$ cat src/rtl/frq_code_pkg.sv
// Shared types and constants for the frequency-code receiver.
// Each code k is a square wave with period base_period*(k+1) clk cycles.
package frq_code_pkg;

    localparam int CODE_W    = 3;
    localparam int NUM_CODES = 8;

    typedef enum logic [1:0] {
        IDLE    = 2'd0,
        MEASURE = 2'd1,
        LOCKED  = 2'd2
    } state_t;

    function automatic int nominal_period(input int k, input int base_period);
        return base_period * (k + 1);
    endfunction

    // One past the longest accepted period, so a silent line is never mistaken for code 7.
    function automatic int timeout_cycles(input int base_period, input int tol);
        return NUM_CODES * base_period + tol + 1;
    endfunction

endpackage

$ cat src/rtl/sig_edge_sync.sv
// Two-flop synchroniser for an asynchronous input plus a one-cycle rising-edge pulse.
module sig_edge_sync (
    input  logic clk,
    input  logic rst,
    input  logic d,
    output logic q_sync,
    output logic rise
);

    logic sync1;
    logic sync2;
    logic prev;

    always_ff @(posedge clk) begin
        if (!rst) begin
            sync1 <= 1'b0;
            sync2 <= 1'b0;
            prev  <= 1'b0;
        end else begin
            sync1 <= d;
            sync2 <= sync1;
            prev  <= sync2;
        end
    end

    assign q_sync = sync2;
    assign rise   = sync2 & ~prev;

endmodule

$ cat src/rtl/frq_code_decoder.sv
// Measures the period of an incoming square wave, classifies it into a 3-bit code and
// publishes the code once it has been seen STABLE_CNT times in a row.
module frq_code_decoder
    import frq_code_pkg::*;
#(
    parameter int BASE_PERIOD = 16,
    parameter int TOL         = 2,
    parameter int STABLE_CNT  = 3,
    parameter int CNT_W       = 8
) (
    input  logic       clk,
    input  logic       rst,
    input  logic       sig_in,
    output logic [2:0] code,
    output logic       code_valid,
    output logic       code_stb,
    output logic       period_err,
    output logic       sig_lost
);

    localparam int                 TIMEOUT     = timeout_cycles(BASE_PERIOD, TOL);
    localparam int                 MATCH_W     = $clog2(STABLE_CNT + 1);
    localparam logic [CNT_W-1:0]   TIMEOUT_CNT = CNT_W'(TIMEOUT);
    localparam logic [MATCH_W-1:0] MATCH_FULL  = MATCH_W'(STABLE_CNT);

    state_t             state;
    state_t             state_next;
    logic               sig_sync;
    logic               rise;
    logic               edge_seen;
    logic [CNT_W-1:0]   cnt;
    logic [CNT_W-1:0]   meas;
    logic [MATCH_W-1:0] match_cnt;
    logic [MATCH_W-1:0] match_inc;
    logic [CODE_W-1:0]  cand;
    logic [CODE_W-1:0]  cand_prev;
    logic               hit;
    logic               timeout;
    logic               promote;
    logic               code_valid_next;
    logic               code_stb_next;
    logic               period_err_next;
    logic               sig_lost_next;

    sig_edge_sync u_sync (
        .clk    (clk),
        .rst    (rst),
        .d      (sig_in),
        .q_sync (sig_sync),
        .rise   (rise)
    );

    assign edge_seen = rise & sig_sync;

    // cnt is the number of cycles since the previous edge pulse, so on an edge it is the period.
    assign meas = cnt;

    always_ff @(posedge clk) begin
        if (!rst) begin
            cnt <= '0;
        end else if (edge_seen) begin
            cnt <= CNT_W'(1);
        end else if (cnt != TIMEOUT_CNT) begin
            cnt <= cnt + CNT_W'(1);
        end
    end

    // One extra bit keeps the window bounds and the comparison free of wrap-around.
    always_comb begin
        hit  = 1'b0;
        cand = '0;
        for (int k = 0; k < NUM_CODES; k++) begin
            if ({1'b0, meas} >= (CNT_W+1)'(nominal_period(k, BASE_PERIOD) - TOL) &&
                {1'b0, meas} <= (CNT_W+1)'(nominal_period(k, BASE_PERIOD) + TOL)) begin
                hit  = 1'b1;
                cand = CODE_W'(k);
            end
        end
    end

    assign timeout   = (state != IDLE) && !edge_seen && (cnt == TIMEOUT_CNT);
    assign match_inc = (match_cnt != '0 && cand == cand_prev) ? match_cnt + 1'b1 : MATCH_W'(1);
    assign promote   = edge_seen && hit && match_inc == MATCH_FULL &&
                       (state == MEASURE || (state == LOCKED && cand != code));

    always_ff @(posedge clk) begin
        if (!rst) begin
            state <= IDLE;
        end else begin
            state <= state_next;
        end
    end

    always_comb begin
        state_next = state;
        case (state)
            IDLE:    if (edge_seen) state_next = MEASURE;
            MEASURE: begin
                if (promote)      state_next = LOCKED;
                else if (timeout) state_next = IDLE;
            end
            LOCKED:  if (timeout) state_next = IDLE;
            default: state_next = IDLE;
        endcase
    end

    always_comb begin
        code_valid_next = (state_next == LOCKED);
        code_stb_next   = promote;
        period_err_next = edge_seen && !hit && (state != IDLE);
        sig_lost_next   = timeout && (state == LOCKED);
    end

    // A period matching the locked code also discards any half-built rival candidate.
    always_ff @(posedge clk) begin
        if (!rst) begin
            match_cnt  <= '0;
            cand_prev  <= '0;
            code       <= '0;
            code_valid <= 1'b0;
            code_stb   <= 1'b0;
            period_err <= 1'b0;
            sig_lost   <= 1'b0;
        end else begin
            code_valid <= code_valid_next;
            code_stb   <= code_stb_next;
            period_err <= period_err_next;
            sig_lost   <= sig_lost_next;
            if (edge_seen && state != IDLE) begin
                if (!hit) begin
                    match_cnt <= '0;
                end else if (state == LOCKED && cand == code) begin
                    match_cnt <= MATCH_FULL;
                    cand_prev <= cand;
                end else begin
                    match_cnt <= match_inc;
                    cand_prev <= cand;
                end
                if (promote) code <= cand;
            end else if (timeout) begin
                match_cnt <= '0;
            end
        end
    end

endmodule
$ cat config.mk
export PLATFORM = asap7
export DESIGN_NAME = frq_code_decoder
export DESIGN_NICKNAME = d
export VERILOG_FILES = /design/src/rtl/frq_code_pkg.sv /design/src/rtl/sig_edge_sync.sv /design/src/rtl/frq_code_decoder.sv
export SDC_FILE = /design/constraint.sdc
export NUM_CORES = 1
export LEC_CHECK = 0
export BUFFER_PORTS_ARGS = -buffer_cell BUFx2_ASAP7_75t_R
export CORE_UTILIZATION = 60
export CORNER = BC
export DETAILED_ROUTE_END_ITERATION = 7
export PLACE_DENSITY_LB_ADDON = 0.25
export REMOVE_ABC_BUFFERS = 1
export SYNTH_ARGS = -nofsm -noshare
export SYNTH_HDL_FRONTEND = slang
export SYNTH_SLANG_ARGS = --single-unit
$ cat constraint.sdc
# times in ps, capacitances in fF
create_clock -name clk -period 835 [get_ports clk]
set_input_delay 41.75 -clock clk [delete_from_list [all_inputs] [get_ports clk]]
set_output_delay 41.75 -clock clk [all_outputs]
set_load 1 [all_outputs]
After elaboration in Yosys (flattened, before gate mapping)
Index checks and enable logic that the tools add are counted.
Word-level totals
  logic and storage cells: 101
  output and inout port bits: 7
  flip-flop bits (word level): 25
Operators by class
  bitwise logic cells: 4
  mux-type cells: 26
  $lt $le $gt $ge: 16
  add/subtract/negate cells: 2
  reductions and logical operators: 31
  eq/ne operators: 9
Operators by type and width (count)
  $ge 8x7->1 const B: 4
  $le 8x7->1 const B: 4
  $logic_and 1x1->1: 20
  $mux 3: 6
  $ge 8x6->1 const B: 2
  $le 8x6->1 const B: 2
  $mux 2: 8
  $mux 1: 11
  $add 8x1->8 const B: 1
  $eq 8x8->1 const B: 1
  $ge 8x4->1 const B: 1
  $ge 8x5->1 const B: 1
  $le 8x5->1 const B: 1
  $le 8x8->1 const B: 1
  $ne 8x8->1 const B: 1
  $reduce_bool 2->1: 4
  $eq 2x2->1 const B: 3
  $eq 3x3->1: 2
  $pmux 2 s3: 1
  $reduce_and 2->1: 2
  $ne 3x3->1: 1
  $add 2x1->2 const B: 1
  $and 1x1->1: 2
  $eq 2x1->1 const B: 1
  5 further kinds: 7

Logic depth before layout (Yosys ltp)
Gate-level depths: netlist of run 1.
  depth after elaboration: 18
  mapped depth: 10
  depth with buffers taken out: 9

By module
Synthesis of run 1 repeated with hierarchy kept, for this count alone.
Second synthesis, totals
  cells, all modules: 191
  area, all modules: 24.873 µm²
Modules (own cells, without submodules)
  frq_code_decoder: times used 1, cells each 182, area each 23.401 µm², seq. area each 6.124 µm²
  sig_edge_sync: times used 1, cells each 9, area each 1.473 µm², seq. area each 0.875 µm²

Worst setup path after synthesis of run 1
No wires, ideal clock.
  path kind: register -> register
  start point: register cnt[2]
  end point: register state[1]
  data required time: 820.2 ps
  cell stages (with the launch flop): 11
  slack: 559.2 ps
  data arrival time: 261.1 ps
  path buffers: 1
  cell sequence: DFFHQNx1 BUFx6f AND2x4 AND3x1 AO21x1 AOI211x1 NAND2x2 XNOR2x2 OR5x1 OR2x2 AOI21x1
On the way
  cells in the longest elaborated chain, start to end: 17
  elaborated cells between the ends (all ways): 54
RTL lines
  from (decl): line frq_code_decoder.sv:31  | logic [CNT_W-1:0] cnt;
  from (signal assigned): line frq_code_decoder.sv:64  | cnt <= cnt + CNT_W'(1);
  $ge 8x5->1 / $le 8x6->1 (equally long branches): line frq_code_decoder.sv:73, frq_code_decoder.sv:74
  $logic_and 1x1->1: line frq_code_decoder.sv:73  | if ({1'b0, meas} >= (CNT_W+1)'(nominal_period(k, BASE_PERIOD) - TOL) &&
  $mux 1: line frq_code_decoder.sv:73
  $mux 3 (6 in series): line frq_code_decoder.sv:73
  $eq 3x3->1: line frq_code_decoder.sv:82  | assign match_inc = (match_cnt != '0 && cand == cand_prev) ? match_cnt + 1'b1 : MATCH_W'(1);
  $logic_and 1x1->1: line frq_code_decoder.sv:82
  $mux 2: line frq_code_decoder.sv:82
  $eq 2x2->1: line frq_code_decoder.sv:83  | assign promote = edge_seen && hit && match_inc == MATCH_FULL &&
  $logic_and 1x1->1 (2 in series): line frq_code_decoder.sv:83
  $mux 2: line frq_code_decoder.sv:99  | if (promote) state_next = LOCKED;
  $pmux 2 s3 (*): line frq_code_decoder.sv:96  | case (state)
  to (signal assigned): line frq_code_decoder.sv:90  | state <= state_next;
  to (decl): line frq_code_decoder.sv:26  | state_t state;
Mark *: on every way between the ends. The rest lies on a longest branch, timed or not.
A chain may end at the register's enable or synchronous reset.

Worst setup path in the final report of run 1
  start point: register cnt[6]
  end point: register state[1]
Same word-level chain as after synthesis.

==> flow_summary.toml, run 1 <==
[cells_and_area]
final_nets = 199
syn_to_final_growth_pct = 4.91
drive_above_1_share_pct = 33.3
final_util_pct = 64.1
antennaDiodeCount = 0
seqCellArea_sq_um = 7.00
multi_input_area_sq_um = 14.8
fillers = 228
stdcell_count = 241

[synth]
ys_async_sr_fraction_pct = 0
synth.distinct_cells = 37
synth-seq-area-share_pct = 29.4
synth_cells = 191
yosys.area.top_type = "DFFHQNx1"
synthFlopType = "DFFHQNx1"
synth_area_sq_um = 23.8
ys_warn_count = 1
synth_seq_cells = 24
syn_avg_cell_area_sq_um = 0.124
synth_top_area_share_pct = 29.4
netlist_top_cells_area = "DFFHQNx1 (29%), NAND2x1 (5.5%), XNOR2x2 (5.4%), AND3x1 (5.2%), AO21x1 (5.2%)"

[power_and_ir_drop]
p_comb_share_pct = 6.8
p_seq_share_pct = 65.2
p_leak_uw = 0.0175
peakVddDrop_mv = 0.945
switchingPower_uw = 18.1
power.internal_uw = 51.7
powerDensity_mw_per_mm2 = 2800
clkPwrFrac_pct = 27.9
switching_share_pct = 25.9

[place]
portBuffers = 9
dpl.cell_count = 237
dpl.hpwl_microns = 303
gp_congestion = 0.537

[global_routing]
overflow = 0
grt_max_degree = 16
grt_usage_pct = 7.19
grt_pass1_vias = 1544
grt_pass1_wl_microns = 638

[die]
core-area_sq_um = 38.9
start_util_pct = 61.1
chipHeight_microns = 8.29
die_w_microns = 8.29
rows = 23
fp.dieArea_sq_um = 68.8
io_pins = 10

[drt]
num_vias = 1621
drt-m2-wl_microns = 136
wirelength_microns = 379
first_pass_iters = 2
post_drt_wl_per_cell_microns = 1.57
ant_nets = 0
routed_via_density = 6.73
drc = 0
drt_iter0_drc = 36
m3_length_microns = 208
wl_m4_microns = 24

[critical_path]
critPathMaxStageDelay_ps = 65
crit_path_end_kind = "flop"
reg2reg_slack_ps = 527
critPathSlowestCell = "DFFHQNx1"
path_buf_inv = 1
cp.arrival_ps = 335
crit_fanout = 12
crit_path_cell_trace = "INVx1 -> AND5x1 -> AO21x1 -> AOI211x1 -> NAND2x2 -> XNOR2x2 -> OR5x1 -> OR2x2 -> AOI21x1"
setup.worst_path.class = "flop to flop"
reg2reg_depth = 9
r2r-end = "state[1]$_SDFF_PN0_"
crit_required_ps = 862
critical-path-top-delay-family = "simple AND/OR/NAND/NOR gates"
cp-start-kind = "flop"
worstReg2RegStart = "cnt[6]$_SDFFE_PP0P_"

[clock_tree]
clkTransAtPathRegs_ps = 32
insertion_delay_ps = 37
cts_hold_buf = 0
tritoncts = "built"
numClockSinks = 24
cts_made_buffers = 3
cts_max_path_buffers = 2
cts_post_setup_buffers_inserted = 0
cts_htree_levels = 1
root_buffer = "BUFx2"
cts.repair.resized = 0

[timing]
slew_headroom_pct = 77.1
worstMarginPinSlew_ps = 73.4
skew_ps = 4.21
finalMaxSlewViolations = 0
clock.fmax_mhz = 3250
fin_setup_tns_ps = 0
rsz0062_at_grt = "false"
final-setup-viol-count = 0
period_share_pct = 36.8
hold_viol_final = 0
fin_crit_ps = 308

[worst_hold_path]
min_path_type = "input pin to flop"
whs_path_depth = 2
hold_path_end = "u_sync.sync1$_SDFF_PN0_"
hp-start = "sig_in"

[flow_run]
cap_violations = 0

[status]
status = "finished, final reports clean"
==> layout make-up <==
| class | count | share of cell area (%) |
|---|---|---|
| inverter | 19 | 3.33 |
| timing repair buffer | 9 | 2.63 |
| multi-input combinational | 139 | 59.4 |
| sequential | 24 | 28.1 |
| clock buffer | 3 | 0.877 |
| tap | 46 | 5.38 |
| clock inverter | 1 | 0.292 |
==> cells in the mapped netlist (2+ instances only) <==
| cell type | number |
|---|---|
| DFFHQNx1 | 24 |
| INVx1 | 19 |
| NAND2x1 | 15 |
| AND3x1 | 14 |
| AO21x1 | 14 |
| NOR2x1 | 12 |
| AND2x2 | 11 |
| OA21x2 | 10 |
| AND4x1 | 8 |
| XNOR2x2 | 8 |
| OA211x2 | 7 |
| BUFx6f | 6 |
| OR3x1 | 6 |
| AOI21x1 | 3 |
| OAI21x1 | 3 |
| OR2x2 | 3 |
| AND4x2 | 2 |
| AND5x1 | 2 |
| AO32x1 | 2 |
| BUFx3 | 2 |
| OR3x4 | 2 |
| OR4x1 | 2 |
| XOR2x1 | 2 |
==> layer usage <==
| layer | vias to the layer above | share of wire, % | GRT usage (%) |
|---|---|---|---|
| M4 | 12 | 6.3 | 1.40 |
| M3 | 80 | 55 | 16.7 |
| M1 | 665 | - | - |
| M5 | 0 | 2.6 | 2.31 |
| M7 | - | 0 | 0 |
| M2 | 864 | 36 | 14.2 |
| M6 | 0 | 0 | 0 |
==> how the worst max path moves through the flow <==
stage | start | to | slack [ps] | cells past startpoint
finish | cnt[6]$_SDFFE_PP0P_ | state[1]$_SDFF_PN0_ | 527 | 9
global route | cnt[6]$_SDFFE_PP0P_ | state[1]$_SDFF_PN0_ | 519 | 9
CTS | cnt[6]$_SDFFE_PP0P_ | state[1]$_SDFF_PN0_ | 528 | 9
detailed placement | cnt[6]$_SDFFE_PP0P_ | state[1]$_SDFF_PN0_ | 532 | 9
global placement | cnt[6]$_SDFFE_PP0P_ | state[1]$_SDFF_PN0_ | 537 | 9
floorplan | cnt[6]$_SDFFE_PP0P_ | state[1]$_SDFF_PN0_ | 545 | 9
==> cells in the final DEF (no fill, tap or decap), types with 2 or more instances in the layout <==
master     n
AND2x2    11
AO32x1     2
AND4x1     8
OA21x2    10
OR3x4      2
INVx1     19
AOI21x1    3
AND5x1     2
OA211x2    7
AND3x1    14
XOR2x1     2
AND4x2     2
BUFx2     12
NOR2x1    12
OR2x2      3
XNOR2x2    8
AO21x1    14
NAND2x1   15
OR4x1      2
OAI21x1    3
DFFHQNx1  24
OR3x1      6
==> logic make-up (layout without fill, tap and decap cells) <==
logic type,after synthesis,count (layout),synth area share (%)
DFF,24,24,29.4
and+or+nand+nor,84,84,34.7
xor gates and xnor gates,11,11,7.55
buffers and inverters,28,32,8.22
AOI/OAI and AO/OA,44,44,20.1
==> flip-flops by register name (all words and copies together) (netlist names) <==
signal	cells
match_cnt	2
code_stb	1
cand_prev	3
u_sync.sync1	1
state	2
cnt	8
sig_lost	1
u_sync.q_sync	1
code	3
period_err	1
u_sync.prev	1
==> metrics by stage <==
step           instance area, sq um  hold slack (ps)  setup slack [ps]  power [uW]
2_1_floorplan                  22.6             32.7               545        50.8
3_3_place_gp                   24.6             33.1               537        51.8
3_5_place_dp                   24.6             33.9               532        51.9
4_1_cts                        24.9             12.3               528        70.2
5_1_grt                        24.9             10.6               519        71.6
6_report                       24.9             13.0               527        69.8
==> power by group through the flow <==
stage	sequential, uW	combinational [uW]	clock [uW]
floorplan	47.0	3.79	0
global placement	47.2	4.66	0
detailed placement	47.2	4.73	0
CTS	45.5	4.74	19.9
global route	45.6	4.96	21.0
finish	45.5	4.78	19.5
No activity file was read; power rests on OpenSTA's default activity.
==> run 2, diff against run 1 <==
Clock period 835 ps to 310 ps, I/O delays scaled along.
==> run 2 against run 1 <==
- global-route usage up 0.55 points
- highest routed layer unchanged
- combinational power rose to 2.9 times the previous value
- register-to-register slack worse by 520 ps
- sequential power rose to 2.7 times the previous value
- design area up 2.8%
- die area unchanged
- flip-flop and latch count unchanged
- hold slack worse by 12 ps
- via count up 0.99%
- critical path depth up 1
- first-iteration DRC count down 56%
- core utilization up 1.8 points
==> flow_summary.toml, run 2 (synthesis results as in run 1) <==
[critical_path]
setup.worst_path.class = "flop to flop"
path_buf_inv = 1
critPathSlowestCell = "DFFHQNx1"
critPathMaxStageDelay_ps = 54
cp.arrival_ps = 325
crit_path_end_kind = "flop"
crit_top_cell = "NAND2x1"
reg2reg_slack_ps = 11
crit_required_ps = 336
cp-start-kind = "flop"
critical-path-top-delay-family = "simple AND/OR/NAND/NOR gates"
crit_fanout = 7
crit_path_cell_trace = "BUFx3 -> OR4x1 -> AO21x1 -> NAND2x1 -> AOI22x1 -> NAND2x1 -> XNOR2x2 -> OR5x1 -> OR2x2 -> AOI21x1"

[timing]
finalMaxSlewViolations = 0
slew_headroom_pct = 78.5
fin_crit_ps = 299
worstMarginPinSlew_ps = 68.7
skew_ps = 3.58
clock.fmax_mhz = 3340
period_share_pct = 96.5
rsz0062_at_grt = "false"
fin_setup_tns_ps = 0
holdWs_ps = 0.952
hold_viol_final = 0
final-setup-viol-count = 0

[drt]
wl_m4_microns = 21
drt_iter0_drc = 16
routed_via_density = 6.57
wirelength_microns = 400
drc = 0
ant_nets = 0
first_pass_iters = 2
m3_length_microns = 220
drt-m2-wl_microns = 143
num_vias = 1637
post_drt_wl_per_cell_microns = 1.61

[global_routing]
grt_pass1_wl_microns = 679
grt_max_degree = 16
overflow = 0
grt_usage_pct = 7.75
grt_pass1_vias = 1608

[cells_and_area]
fillers = 223
final_util_pct = 65.9
largest_reg_flops = 8
top_register = "cnt"
drive_above_1_share_pct = 36.9
final_nets = 207
finish.instance_area_sq_um = 25.6
mostFrequentLayoutCells = "DFFHQNx1 (22), INVx1 (19), NAND2x1 (15)"
syn_to_final_growth_pct = 7.85
reg_top3 = "cnt: 8 flops, cand_prev: 3 flops, code: 3 flops"
stdcell_count = 249
final_common_cell = "DFFHQNx1"
antennaDiodeCount = 0

[clock_tree]
root_buffer = "BUFx2"
cts_made_buffers = 3
cts_htree_levels = 1
insertion_delay_ps = 37
clkTransAtPathRegs_ps = 32
cts_max_path_buffers = 2
numClockSinks = 24
tritoncts = "built"

[worst_hold_path]
min_path_type = "input pin to flop"

[die]
start_util_pct = 61.1
io_pins = 10
rows = 23
die_w_microns = 8.29
fp.dieArea_sq_um = 68.8
core-area_sq_um = 38.9
chipHeight_microns = 8.29

[place]
portBuffers = 9
gp_congestion = 0.491
place_area_sq_um = 25.2
dpl.hpwl_microns = 328
dpl.cell_count = 243

[flow_run]
cap_violations = 0

[power_and_ir_drop]
powerDensity_mw_per_mm2 = 7390
p_leak_uw = 0.0185
peakVddDrop_mv = 2.16

[status]
status = "finished, final reports clean"
## run 2: cell count changes in the layout (fill, tap and decap cells not counted), sizes merged
cell / delta
BUF: +8
## run 2: per-layer routing
layer  GRT usage, %  vias to the layer above  share of wire (%)
M7                0                        -                  0
M6                0                        0                  0
M5             2.88                        0                3.8
M4             1.46                       19                5.3
M3             18.1                       74                 55
M2             14.8                      863                 36
M1                -                      681                  -
## run 2: through the flow
stage               setup WS (ps)  total power (uW)
floorplan                    20.2               137
global placement             17.7               140
detailed placement           12.7               140
CTS                          8.93               190
global route                 1.20               194
finish                       10.8               189
## run 2: worst paths after layout
| check | from | endpoint | depth (start not counted) |
|---|---|---|---|
| hold / removal | rst | period_err$_SDFF_PN0_ | 2 |
| setup reg to reg | cnt[2]$_SDFFE_PP0P_ | state[1]$_SDFF_PN0_ | 10 |
| setup / recovery | cnt[2]$_SDFFE_PP0P_ | state[1]$_SDFF_PN0_ | 10 |
| hold reg to reg | u_sync.sync1$_SDFF_PN0_ | u_sync.q_sync$_SDFF_PN0_ | 1 |
## run 2: repair_timing
action                                 CTS  global route
setup buffers                            0             0
endpoints found under the hold margin    1             0
hold buffers                             2             0
gates resized for setup                  0             2
setup endpoints to repair                0             1
## run 2: worst register-to-register path: stages, from the launching register on
cell and delay (ps):
DFFHQNx1 54, BUFx3 25, OR4x1 38, AO21x1 21, NAND2x1 11, AOI22x1 20, NAND2x1 24, XNOR2x2 31
OR5x1 33, OR2x2 21, AOI21x1 9
## run 2: final cells by class
| type | instances | area, sq um | share of cell area, % |
|---|---|---|---|
| multi-input cells | 139 | 14.8 | 57.8 |
| flip-flops and latches | 24 | 7.03 | 27.4 |
| well taps | 46 | 1.34 | 5.23 |
| repair buffers | 17 | 1.33 | 5.18 |
| inverters | 19 | 0.831 | 3.24 |
| clock buffers | 3 | 0.219 | 0.853 |
| clock inverters | 1 | 0.0729 | 0.284 |
## run 2: report_power, final
| part | switching [uW] | leakage, uW | internal [uW] | total [uW] |
|---|---|---|---|---|
| Combinational | 7.33 | 0.0143 | 6.67 | 14.0 |
| Clock | 37.9 | 0.000179 | 15.2 | 53.1 |
| Sequential | 4.03 | 0.00402 | 118 | 122 |
